==> src/rtl/audio_dsm_out.sv <==
// Multi-channel audio output: frame FIFO, sample-rate divider, per-channel
// first-order delta-sigma 1-bit DACs, sticky error flags and a status blinker.

module audio_dsm_lane #(
  parameter int B = 12
) (
  input  logic         clk,
  input  logic         aclr_,
  input  logic         step_i,
  input  logic [B-1:0] pcm_i,
  output logic         dac_o
);
  logic [B:0] acc_q, acc_d;

  // The top bit of the accumulator is the registered carry, i.e. the DAC bit.
  assign acc_d = {1'b0, acc_q[B-1:0]} + {1'b0, pcm_i};
  assign dac_o = acc_q[B];

  always_ff @(posedge clk or negedge aclr_) begin
    if (!aclr_)      acc_q <= '0;
    else if (step_i) acc_q <= acc_d;
  end
endmodule

module audio_dsm_out #(
  parameter int AUDIO_BITS = 12,
  parameter int CHANNELS   = 2,
  parameter int FIFO_DEPTH = 16,
  parameter int SAMPLE_DIV = 1134,
  parameter int DSM_DIV    = 1,
  parameter int STATUS_DIV = 50000000
) (
  input  logic                             clk,
  input  logic                             aclr_,
  input  logic                             wreq,
  input  logic [CHANNELS*AUDIO_BITS-1:0]   sample,
  input  logic                             clr_flags,
  output logic                             wfull,
  output logic [$clog2(FIFO_DEPTH):0]      level,
  output logic [CHANNELS-1:0]              dac_out,
  output logic                             underrun,
  output logic                             overflow,
  output logic                             status
);
  localparam int AW = $clog2(FIFO_DEPTH);
  localparam int SW = $clog2(SAMPLE_DIV);
  localparam int DW = (DSM_DIV > 1) ? $clog2(DSM_DIV) : 1;
  localparam int TW = (STATUS_DIV > 1) ? $clog2(STATUS_DIV) : 1;

  typedef logic [CHANNELS*AUDIO_BITS-1:0] frame_t;

  frame_t                                mem_q [FIFO_DEPTH];
  logic [AW-1:0]                         wptr_q, rptr_q;
  logic [AW:0]                           level_q;
  logic [SW-1:0]                         scnt_q;
  logic [DW-1:0]                         dcnt_q;
  logic [TW-1:0]                         tcnt_q;
  logic [CHANNELS-1:0][AUDIO_BITS-1:0]   pcm_q;
  logic                                  und_q, ovf_q, stat_q;
  logic                                  tick, step, push, pop;

  assign wfull = (level_q == (AW+1)'(FIFO_DEPTH));
  assign tick  = (scnt_q == SW'(SAMPLE_DIV - 1));
  assign step  = (dcnt_q == DW'(DSM_DIV - 1));
  assign push  = wreq && !wfull;
  assign pop   = tick && (level_q != '0);

  assign level    = level_q;
  assign underrun = und_q;
  assign overflow = ovf_q;
  assign status   = stat_q;

  // Frame storage carries no reset; validity is tracked by the pointers.
  always_ff @(posedge clk) begin
    if (push) mem_q[wptr_q] <= sample;
  end

  always_ff @(posedge clk or negedge aclr_) begin
    if (!aclr_) begin
      wptr_q  <= '0;
      rptr_q  <= '0;
      level_q <= '0;
      pcm_q   <= '0;
    end else begin
      if (push) wptr_q <= wptr_q + 1'b1;
      if (pop) begin
        rptr_q <= rptr_q + 1'b1;
        pcm_q  <= mem_q[rptr_q];
      end
      if (push && !pop)      level_q <= level_q + 1'b1;
      else if (pop && !push) level_q <= level_q - 1'b1;
    end
  end

  always_ff @(posedge clk or negedge aclr_) begin
    if (!aclr_) begin
      scnt_q <= '0;
      dcnt_q <= '0;
      tcnt_q <= '0;
      stat_q <= 1'b0;
    end else begin
      scnt_q <= tick ? '0 : scnt_q + 1'b1;
      dcnt_q <= step ? '0 : dcnt_q + 1'b1;
      if (tcnt_q == TW'(STATUS_DIV - 1)) begin
        tcnt_q <= '0;
        stat_q <= ~stat_q;
      end else begin
        tcnt_q <= tcnt_q + 1'b1;
      end
    end
  end

  // Set events take priority over a coincident clear.
  always_ff @(posedge clk or negedge aclr_) begin
    if (!aclr_) begin
      und_q <= 1'b0;
      ovf_q <= 1'b0;
    end else begin
      if (tick && level_q == '0) und_q <= 1'b1;
      else if (clr_flags)        und_q <= 1'b0;
      if (wreq && wfull)         ovf_q <= 1'b1;
      else if (clr_flags)        ovf_q <= 1'b0;
    end
  end

  for (genvar k = 0; k < CHANNELS; k++) begin : g_lane
    audio_dsm_lane #(.B(AUDIO_BITS)) u_lane (
      .clk    (clk),
      .aclr_  (aclr_),
      .step_i (step),
      .pcm_i  (pcm_q[k]),
      .dac_o  (dac_out[k])
    );
  end
endmodule

==> config.mk <==
export PLATFORM = ihp-sg13g2
export DESIGN_NAME = audio_dsm_out
export DESIGN_NICKNAME = d
export VERILOG_FILES = /design/src/rtl/audio_dsm_out.sv
export SDC_FILE = /design/constraint.sdc
export NUM_CORES = 1
export LEC_CHECK = 0
export BUFFER_PORTS_ARGS = -buffer_cell sg13g2_buf_2
export CAP_MARGIN = 20
export CORE_ASPECT_RATIO = 1.5
export CORE_MARGIN = 24
export CORE_UTILIZATION = 47
export DETAILED_ROUTE_END_ITERATION = 10
export GPL_TIMING_DRIVEN = 0
export SLEW_MARGIN = 25
export SYNTH_ARGS = -nofsm -noshare
export SYNTH_HDL_FRONTEND = slang
export SYNTH_HIERARCHICAL = 1
export SYNTH_SLANG_ARGS = --single-unit
==> constraint.sdc <==
create_clock -name clk -period 2.08 [get_ports clk]
set_clock_uncertainty 0.1 [all_clocks]
set_input_delay 0.208 -clock clk [delete_from_list [all_inputs] [get_ports clk]]
set_output_delay 0.208 -clock clk [all_outputs]
set_load 0.02 [all_outputs]
# Word level (Yosys, flattened, before mapping)
# Memories as Yosys holds them, arrays and structs flattened. A register that Yosys moved wholly into a read port is not among the register bits.
# Cells that the tools add are included.
[word_totals] mem_bits_ro=0 latch_bits=0 regBits=80 in_bits=28 out_inout_bits=11 ram_bits=384 elab_cells=50 memories=1
[mem_list] memory="mem_q" depth=16 word_bits=24 rd=1 rd_ports_with_merged_regs=1 wr=1 line="52" rtl="frame_t mem_q [FIFO_DEPTH];"
[classes] n_bitwise=1 add_sub_neg=9 n_lt_le_gt_ge=0 div=0 n_mux=10 n_eq_ne=3 mul=0 n_shift=0 reduce_logical=15
[ops] operator="12-bit by 12-bit adder with 13-bit output" n=2
[ops] operator="26-bit by 1-bit adder with 26-bit output (second input constant)" n=1
[ops] operator="26-bit == test (second input constant)" n=1
[ops] operator="26-bit 2-to-1 mux" n=1
[ops] operator="11-bit by 1-bit adder with 11-bit output (second input constant)" n=1
[ops] operator="11-bit == test (second input constant)" n=1
[ops] operator="11-bit 2-to-1 mux" n=1
[ops] operator="5-bit 2-to-1 mux" n=2
[ops] operator="4-bit by 1-bit adder with 4-bit output (second input constant)" n=2
[ops] operator="1-bit logical AND" n=6
[ops] operator="1-bit 2-to-1 mux" n=6
[ops] operator="2-bit nonzero test" n=3
[ops] operator="5-bit by 1-bit adder with 5-bit output (second input constant)" n=1
[ops] operator="5-bit == test (second input constant)" n=1
[ops] operator="5-bit logical NOT" n=1
[ops] operator="5-bit nonzero test" n=1
[ops] operator="5-bit by 1-bit subtractor with 5-bit output (second input constant)" n=1
[ops] operator="1-bit logical NOT" n=4
[ops] operator="1-bit adder (second input constant)" n=1
[ops] operator="1-bit NOT" n=1

# Depth between registers and ports, before layout
# Gate-level depths: netlist of the first run.
[logic_depth] ltp_word=7 depth_mapped=9 ltp_nobuf=7

# Cells and area by module
# Netlist of the first run, hierarchy kept.
[modules_own_cells] mod="audio_dsm_out" area_per_inst_um2=38860.7 cells_per_inst=1356 seq_area_each_um2=22583.8 instances=1
[modules_own_cells] mod="audio_dsm_lane" area_per_inst_um2=1883.2 cells_per_inst=137 seq_area_each_um2=636.9 instances=2

# Worst setup path after synthesis of the first run
# OpenSTA, ideal clock, no wires.
[synth_path] path_type="flip-flop to flip-flop" startpoint="register level_q[0] (netlist: level[0])" endpoint="memory mem_q[12][10] (netlist bit)" arrival_time_ns=1.285 period_less_slack_ns=1.507 t_required_ns=1.858 setup_slack_ns=0.573 path_buffers=4 path_stages_with_launch=10 setup_ns=0.122 cell_sequence="dfrbpq_1 -> buf_16 -> nor4_2 -> a21o_1 -> buf_8 -> nor3_2 -> nand3_1 -> buf_4 -> buf_8 -> mux2_1"
[synth_via] elab_chain_len=5
[synth_rtl] element="start: declaration" line="54" rtl="logic [AW:0] level_q;"
[synth_rtl] element="start signal: assignment" line="90" rtl="if (push && !pop) level_q <= level_q + 1'b1;"
[synth_rtl] element="start signal: assignment" line="91" rtl="else if (pop && !push) level_q <= level_q - 1'b1;"
[synth_rtl] element="5-bit == test" line="62" rtl="assign wfull = (level_q == (AW+1)'(FIFO_DEPTH));"
[synth_rtl] element="1-bit logical NOT" line="65" rtl="assign push = wreq && !wfull;"
[synth_rtl] element="1-bit logical AND" line="65"
[synth_rtl] element="1-bit 2-to-1 mux" line="75" rtl="if (push) mem_q[wptr_q] <= sample;"
[synth_rtl] element="1-bit 2-to-1 mux (implied by the code)" line="75"
[synth_rtl] element="end: declaration" line="52"
# No other way between the ends.

==> results of run 1 <==
[power by group through the flow]
stage                     clock (µW)  sequential, µW  combinational, µW
final                           8540           18800               5020
after global routing            8930           19100               5390
after CTS                       8580           18800               5040
after detailed placement           0           18900               4970
after global placement             0           18800               4730
after floorplan                    0           18500               3960
[critical path, stage by stage (launching register included)]
cell and delay, ns:
dfrbpq_1 0.17, buf_1 0.10, buf_1 0.22, buf_1 0.51, mux4_1 0.37, mux4_1 0.30, mux2_1 0.14
[Yosys cell counts (20+ instances only)]
cell and instances:
dfrbpq_1 487, mux2_1 413, mux4_1 120, buf_1 90
xnor2_1 52, nand2_1 49, nor2_1 43, nand3_1 36
buf_8 30, inv_1 29, o21ai_1 29, a21oi_1 26
buf_2 23, xor2_1 23, a21o_1 20
[how the worst min path moves through the flow]
stage	from	end	slack, ns	cells past startpoint
4_1_cts	sample[20]	mem_q[9][20]	0.02	2
6_report	sample[20]	mem_q[9][20]	0.07	2
3_5_place_dp	status	status	0.18	1
5_1_grt	sample[17]	mem_q[0][17]	0.03	2
3_3_place_gp	status	status	0.16	1
2_1_floorplan	tcnt_q[3]	tcnt_q[3]	0.16	1
[per-stage QoR]
step	cells	util	setup WS [ns]
3_5_place_dp	2136	0.519	-0.323
4_1_cts	2220	0.561	0.00671
2_1_floorplan	2015	-	0.573
3_3_place_gp	2029	0.511	0.105
6_report	2222	0.562	0.0503
5_1_grt	2222	0.562	0.0111
[routing by layer]
layer	track usage	up-vias
Metal1	-	7194
Metal2	0.253	6863
Metal3	0.130	251
Metal4	0.00631	0
Metal5	0	-
[logic make-up after synthesis]
logic type / synth area share
other: 0.000170
multiplexers: 0.283
flip-flops: 0.560
AO/OA/AOI/OAI: 0.0235
XOR/XNOR: 0.0255
buffers and inverters: 0.0564
AND/OR/NAND/NOR: 0.0516
[state kept, by name, summed over array words and instances, names as in the netlist, 4 cells and up]
name and count:
g_lane.u_lane/acc_q 26, mem_q 384, level 5, tcnt_q 26, rptr_q 4, pcm_q 24
scnt_q 11, wptr_q 4
[cell type report]
class                   instances  area (µm²)
clock inverters                 1        5.44
repair buffers                125        1030
tie cells                     386        2800
flip-flops and latches        487       23900
fillers                      4411       39100
plain buffers                 170        2240
inverters                      30         165
multi-input cells             942       16400
clock buffers                  81        3670
[timing repair]
action,CTS,global route
endpoints found under the setup margin,65,131
hold endpoints to repair,2,0
pin swaps,0,1
resized for setup,18,23
cloned,0,0
setup buffers,0,2
hold buffers,2,0
==> reports/qor.yml, run 1 <==
cts_tree: "built"
arrival_ns: 2.12
metal2_length_mm: 50.9
p_total_uw: 32400
synth_cell_type_count: 39
final.setup.tns_ns: 0
reg2reg_to: "pcm_q[11]"
p_leak_uw: 2.82
syn_area_mm2: 0.0426
hold_viol: 0
grtUsageTotal: 0.0941
place_congestion: 0.445
reg2regPathDepth: 6
layout_min_cycle_time_ns: 2.03
yosysTopAreaCell: "dfrbpq_1"
grt_pass1_wl_mm: 127
core_mm2: 0.0892
drv_cap: 0
critPathKind: "flop to flop"
tap_cells: 0
dieHeight_um: 417
ir_drop_uv: 10700
worstMarginPinSlew_ns: 0.615
drc_errors: 0
whs_ns: 0.0672
finalMaxSlewViolations: 0
layout.nets: 2248
ys.flop_type: "dfrbpq_1"
drive_above_1_share: 0.105
clock_sinks: 487
htreeDepth: 4
vias: 14308
most-common-layout-cells: "dfrbpq_1, mux2_1, tiehi"
drtIter0Drc: 808
synth-seq-cells: 487
ys_warn_count: 5
path_clk_slew_ns: 0.03
endpoint: "pcm_q[11]"
ff2ff_setup_slack_ns: 0.05
final_area_mm2: 0.0501
diodes: 0
io_buffer_count: 14
drv_fanout: 1
hp-class: "primary input to flop"
synth_area_leaders: "dfrbpq_1, mux2_1, mux4_1"
power_density_mw_per_mm2: 646
fmax_mhz: 493
crit_path_end_kind: "flop"
combPwrFrac: 0.155
first_pass_iters: 4
syn_avg_cell_area_um2: 26.2
run_status: "finished with violations"
fp.dieW_um: 294
p_int_uw: 26500
slew_headroom: 0.755
power_frac_clock: 0.264
wl_per_cell_um: 39.4
placed_area_mm2: 0.0463
cp_max_fo: 8
rsz0062_at_grt: "no"
power_frac_seq: 0.581
place_hpwl_mm: 66.9
areaGrowthSynthToFinish_pct: 17.6
die-area_mm2: 0.123
cp-start-kind: "flop"
maxUsedRoutingLayer: "Metal4"
grt_overflow: 0
yosysSeqAreaShare: 0.560
vias_per_cell: 6.44
violations: "fanout limit"
first_global_vias: 15070
wl_metal3_mm: 33.6
worstReg2RegStart: "rptr_q[0]"
clkLatencyLatePin_ns: 0.32
cts_buffer_depth: 3
ant_nets: 0
final_common_cell: "dfrbpq_1"
grt_max_degree: 17
post-route-period-util: 0.976
antenna_found_initial: 0
yosysTopAreaCellShare: 0.560
setup_violations: 0
startpoint: "rptr_q[0]"
numCtsBuffers: 78
total_switching_power_uw: 5860
metal4_length_mm: 2.98
swShare: 0.181
synthCells: 1630
cp.required_ns: 2.18
initial_utilization: 0.478
rows: 96
routed_wl_mm: 87.5
root_buffer: "buf_16"
ioPinCount: 39
(Power assumes the default switching activity.)
==> run 2, diff against run 1 <==
Settings changed: BUFFER_PORTS_ARGS -buffer_cell sg13g2_buf_2 to -buffer_cell sg13g2_buf_4.
Clock period 2.08 ns to 1.95 ns, I/O delays scaled along.
==> run 2 against run 1 <==
Net effect:
- routed wire length is 0.90% lower
- critical path depth is 1 higher
- the flow still finishes with violations (fanout limit)
- utilization is 0.22 points higher
- combinational power is 7.2% higher
- hold slack worse by 0.0091 ns
==> reports/qor.yml, run 2 (same netlist as run 1, synthesis figures left out) <==
n_fill_cell: 4436  # was 4411
place_inst: 2137  # was 2136
root_buffer: "buf_16"  # unchanged
wl_per_cell_um: 39.0  # was 39.4 µm
ant_nets: 0  # unchanged
grt_max_degree: 17  # unchanged
routed_wl_mm: 86.7  # was 87.5 mm
vias: 14361  # was 14308
layout.nets: 2249  # was 2248
path_clk_slew_ns: 0.02  # was 0.03 ns
tap_cells: 0  # unchanged
antenna_found_initial: 0  # unchanged
post-route-period-util: 0.940  # was 0.976
largest_register_ff_count: 384  # unchanged
place_congestion: 0.446  # was 0.445
final_common_cell: "dfrbpq_1"  # unchanged
arrival_ns: 1.93  # was 2.12 ns
cp-start-kind: "flop"  # unchanged
cp.required_ns: 2.05  # was 2.18 ns
final.setup.tns_ns: 0  # unchanged
cp_max_fo: 8  # unchanged
io_buffer_count: 14  # unchanged
fmax_mhz: 546  # was 493 MHz
drv_fanout: 1  # unchanged
p_leak_uw: 2.81  # was 2.82 µW
clkLatencyLatePin_ns: 0.32  # about the same
first_pass_iters: 4  # unchanged
drc_errors: 0  # unchanged
ir_drop_uv: 18000  # was 10700 µV
clock_sinks: 487  # unchanged
drive_above_1_share: 0.111  # was 0.105
most-common-layout-cells: "dfrbpq_1, mux2_1, tiehi"  # unchanged
grt_overflow: 0  # unchanged
grt_pass1_wl_mm: 126  # was 127 mm
layout_min_cycle_time_ns: 1.83  # was 2.03 ns
hold_viol: 0  # unchanged
violations: "fanout limit"  # unchanged
finalNonFillerCells: 2223  # was 2222
rows: 96  # unchanged
cts_buffer_depth: 3  # unchanged
slew_headroom: 0.836  # was 0.755
fp.dieW_um: 294  # unchanged
core_mm2: 0.0892  # unchanged
drtIter0Drc: 725  # was 808
vias_per_cell: 6.46  # was 6.44
p_total_uw: 34500  # was 32400 µW
cts_tree: "built"  # unchanged
run_status: "finished with violations"  # unchanged
worstMarginPinSlew_ns: 0.412  # was 0.615 ns
hp-class: "primary input to flop"  # unchanged
diodes: 0  # unchanged
largest-register: "mem_q"  # unchanged
crit_path_end_kind: "flop"  # unchanged
dieHeight_um: 417  # unchanged
numCtsBuffers: 78  # unchanged
finalMaxSlewViolations: 0  # unchanged
rsz0062_at_grt: "no"  # unchanged
initial_utilization: 0.478  # unchanged
die-area_mm2: 0.123  # unchanged
place_hpwl_mm: 66.6  # was 66.9 mm
htreeDepth: 4  # unchanged
areaGrowthSynthToFinish_pct: 18.0  # was 17.6%
ioPinCount: 39  # unchanged
first_global_vias: 14941  # was 15070
power_density_mw_per_mm2: 687  # was 646 mW/mm²
top_regs: "mem_q (384), g_lane.u_lane/acc_q (26), tcnt_q (26)"  # unchanged
critPathKind: "flop to flop"  # unchanged
grtUsageTotal: 0.0932  # was 0.0941
drv_cap: 0  # unchanged
setup_violations: 0  # unchanged
==> run 2: changes by cell type in the layout (fill, tap and decap cells not counted) <==
cell / delta
buf_4: +28
buf_1: -14
buf_2: -14
dlygate4sd3_1: +1
==> run 2: routing by layer <==
metal	GRT usage	wire length (µm)	vias up
Metal1	-	-	7207
Metal2	0.248	49800	6868
Metal3	0.130	33500	284
Metal4	0.00736	3500	2
Metal5	0	7	-
==> run 2: per-stage QoR <==
step / util / instance area, µm² / hold WS [ns] / setup WS [ns]
floorplan: - / 45400 / 0.159 / 0.443
global placement: 0.512 / 45600 / 0.169 / -0.0251
detailed placement: 0.520 / 46400 / 0.175 / -0.463
CTS: 0.563 / 50200 / 0.00246 / 0.00555
global route: 0.564 / 50300 / 0.0143 / 0.00118
finish: 0.564 / 50300 / 0.0581 / 0.117
==> run 2: final timing paths <==
path | startpoint | end | slack, ns | cells past startpoint
min reg2reg | status | status | 0.18 | 1
max in group asynchronous | aclr_ | pcm_q[5] | 0.72 | 5
max | rptr_q[2] | pcm_q[10] | 0.12 | 7
max reg2reg | rptr_q[2] | pcm_q[10] | 0.12 | 7
min | sample[17] | mem_q[9][17] | 0.06 | 2
min in group asynchronous | aclr_ | tcnt_q[8] | 0.18 | 2
==> run 2: final cells by class <==
| cell class | count | area (µm²) | area share |
|---|---|---|---|
| timing repair buffer | 126 | 1210 | 0.0241 |
| sequential | 487 | 23900 | 0.474 |
| buffer | 170 | 2240 | 0.0446 |
| multi-input combinational | 942 | 16400 | 0.325 |
| clock inverter | 1 | 5.44 | 0.000108 |
| tie | 386 | 2800 | 0.0557 |
| clock buffer | 81 | 3670 | 0.0730 |
| inverter | 30 | 165 | 0.00328 |
==> run 2: power breakdown <==
group          internal, µW  switching [µW]
registers             18800            1300
clock network          6030            3050
logic                  3520            1860
total                 28300            6210
==> run 2: critical path: stages (launching register included) <==
cell and delay, ns:
dfrbpq_1 0.17, buf_1 0.07, buf_2 0.12, buf_1 0.19, buf_1 0.38, mux4_1 0.24
mux4_1 0.28, mux2_1 0.15
==> run 2: what timing repair did <==
action | CTS | global route
pin swaps | 0 | 2
setup endpoints to repair | 232 | 177
hold buffers | 3 | 0
gates resized for setup | 47 | 22
hold endpoints to repair | 4 | 0
setup buffers | 0 | 1
==> run 3, diff against run 2 <==
Settings changed: PLACE_DENSITY_LB_ADDON from default to 0.1.
==> run 3 against run 2 <==
Net effect:
- sequential share of layout area is essentially flat
- cell area rose by 0.10%
- the run still ends with fanout limit unresolved
- die area unchanged
- worst setup slack worse by 0.065 ns
- sequential cell count is the same
==> reports/qor.yml, run 3 (same netlist as run 1, synthesis figures left out) <==
largest-register: "mem_q"  # unchanged
areaGrowthSynthToFinish_pct: 18.2  # was 18.0%
grt_max_degree: 17  # unchanged
tap_cells: 0  # unchanged
crit_chain: "buf_1 -> buf_1 -> buf_1 -> mux4_1 -> mux2_1"  # was buf_1 -> buf_2 -> buf_1 -> buf_1 -> mux4_1 -> mux4_1 -> mux2_1
startpoint: "rptr_q[3]"  # was rptr_q[2]
final_common_cell: "dfrbpq_1"  # unchanged
p_leak_uw: 2.82  # was 2.81 µW
most-common-layout-cells: "dfrbpq_1, mux2_1, tiehi"  # unchanged
slew_headroom: 0.756  # was 0.836
place_congestion: 0.447  # was 0.446
cp.required_ns: 2.05  # about the same
crit_top_cell: "buf_1"  # unchanged
violations: "fanout limit"  # unchanged
layout_min_cycle_time_ns: 1.90  # was 1.83 ns
worstReg2RegStart: "rptr_q[3]"  # was rptr_q[2]
first_global_vias: 14926  # was 14941
path_clk_slew_ns: 0.02  # about the same
crit_path_end_kind: "flop"  # unchanged
power_density_mw_per_mm2: 686  # was 687 mW/mm²
clkLatencyLatePin_ns: 0.32  # about the same
vias: 14228  # was 14361
total_switching_power_uw: 6220  # was 6210 µW
n_fill_cell: 4360  # was 4436
cts_buffer_depth: 3  # unchanged
crit_buf_inv: 3  # was 4
die-area_mm2: 0.123  # unchanged
critPathKind: "flop to flop"  # unchanged
antenna_found_initial: 1  # was 0
arrival_ns: 1.99  # was 1.93 ns
grtUsageTotal: 0.0938  # was 0.0932
root_buffer: "buf_16"  # unchanged
io_buffer_count: 14  # unchanged
fmax_mhz: 527  # was 546 MHz
first_pass_iters: 5  # was 4
place_inst: 2137  # unchanged
cts_tree: "built"  # unchanged
numCtsBuffers: 78  # unchanged
routed_wl_mm: 87.4  # was 86.7 mm
run_status: "finished with violations"  # unchanged
drv_cap: 0  # unchanged
cp_top_family: "buffers and inverters"  # unchanged
fin_util: 0.565  # was 0.564
ir_drop_uv: 25000  # was 18000 µV
finalMaxSlewViolations: 0  # unchanged
max_stage_delay_ns: 0.54  # was 0.38 ns
metal2_length_mm: 51.6  # was 49.8 mm
whs_ns: 0.0607  # was 0.0581 ns
dieHeight_um: 417  # unchanged
initial_utilization: 0.478  # unchanged
grt_pass1_wl_mm: 126  # about the same
crit_slowest_cell: "buf_1"  # unchanged
place_hpwl_mm: 66.4  # was 66.6 mm
hold_viol: 0  # unchanged
fp.dieW_um: 294  # unchanged
vias_per_cell: 6.39  # was 6.46
drv_fanout: 1  # unchanged
p_int_uw: 28300  # about the same
grt_overflow: 0  # unchanged
power_frac_seq: 0.581  # about the same
core_mm2: 0.0892  # unchanged
final_area_mm2: 0.0504  # was 0.0503 mm²
top_regs: "mem_q (384), g_lane.u_lane/acc_q (26), tcnt_q (26)"  # unchanged
cp-start-kind: "flop"  # unchanged
swShare: 0.180  # about the same
wl_per_cell_um: 39.2  # was 39.0 µm
ant_nets: 0  # unchanged
setup_violations: 0  # unchanged
finalNonFillerCells: 2227  # was 2223
ff2ff_setup_slack_ns: 0.05  # was 0.12 ns
min_from: "sample[8]"  # was sample[17]
layout.nets: 2253  # was 2249
combPwrFrac: 0.156  # about the same
placed_area_mm2: 0.0464  # unchanged
dp_slack_ns: -0.530  # was -0.463 ns
ioPinCount: 39  # unchanged
post-route-period-util: 0.973  # was 0.940
largest_register_ff_count: 384  # unchanged
drc_errors: 0  # unchanged
hp-class: "primary input to flop"  # unchanged
cp_max_fo: 8  # unchanged
wl_metal3_mm: 34.2  # was 33.5 mm
drive_above_1_share: 0.113  # was 0.111
rows: 96  # unchanged
metal4_length_mm: 1.57  # was 3.50 mm
worstMarginPinSlew_ns: 0.611  # was 0.412 ns
htreeDepth: 4  # unchanged
power_frac_clock: 0.263  # about the same
drtIter0Drc: 788  # was 725
diodes: 0  # unchanged
clock_sinks: 487  # unchanged
setup_ws_ns: 0.0517  # was 0.117 ns
run 3: worst paths after layout:
check	to	cells past startpoint
hold reg to reg	status	1
max in group asynchronous	pcm_q[9]	5
setup / recovery	pcm_q[10]	5
setup reg to reg	pcm_q[10]	5
hold / removal	mem_q[10][8]	2
min in group asynchronous	tcnt_q[9]	2
run 3: layout make-up:
cell class	count	area (µm²)	area share
Sequential cell	487	23900	0.474
Multi-Input combinational cell	942	16400	0.325
Clock buffer	81	3670	0.0729
Tie cell	386	2800	0.0556
Buffer	170	2250	0.0446
Timing Repair Buffer	130	1260	0.0250
Inverter	30	165	0.00328
Clock inverter	1	5.44	0.000108
run 3: metrics by stage:
step	TNS, ns	power (µW)
floorplan	0	23900
global placement	-0.0412	25100
detailed placement	-19.36	25500
CTS	0	34600
global route	-0.00634	35600
finish	0	34600
run 3: timing repair:
action                                 4_1_cts  5_1_grt
gates resized for setup                     56       16
pin swaps                                    0        1
setup endpoints to repair                  234      163
setup buffers                                0        3
hold buffers                                 5        0
endpoints found under the hold margin        6        0
run 3: power groups by stage:
stage	Sequential (µW)	Clock (µW)	Combinational (µW)
2_1_floorplan	19700	0	4220
3_3_place_gp	20000	0	5100
3_5_place_dp	20200	0	5320
4_1_cts	20100	9160	5390
5_1_grt	20300	9520	5770
6_report	20100	9110	5390
run 3: metal layers:
metal / track usage / share of wire
Metal2: 0.254 / 0.59
Metal3: 0.133 / 0.39
Metal4: 0.00122 / 0.018
Metal5: 0 / 0
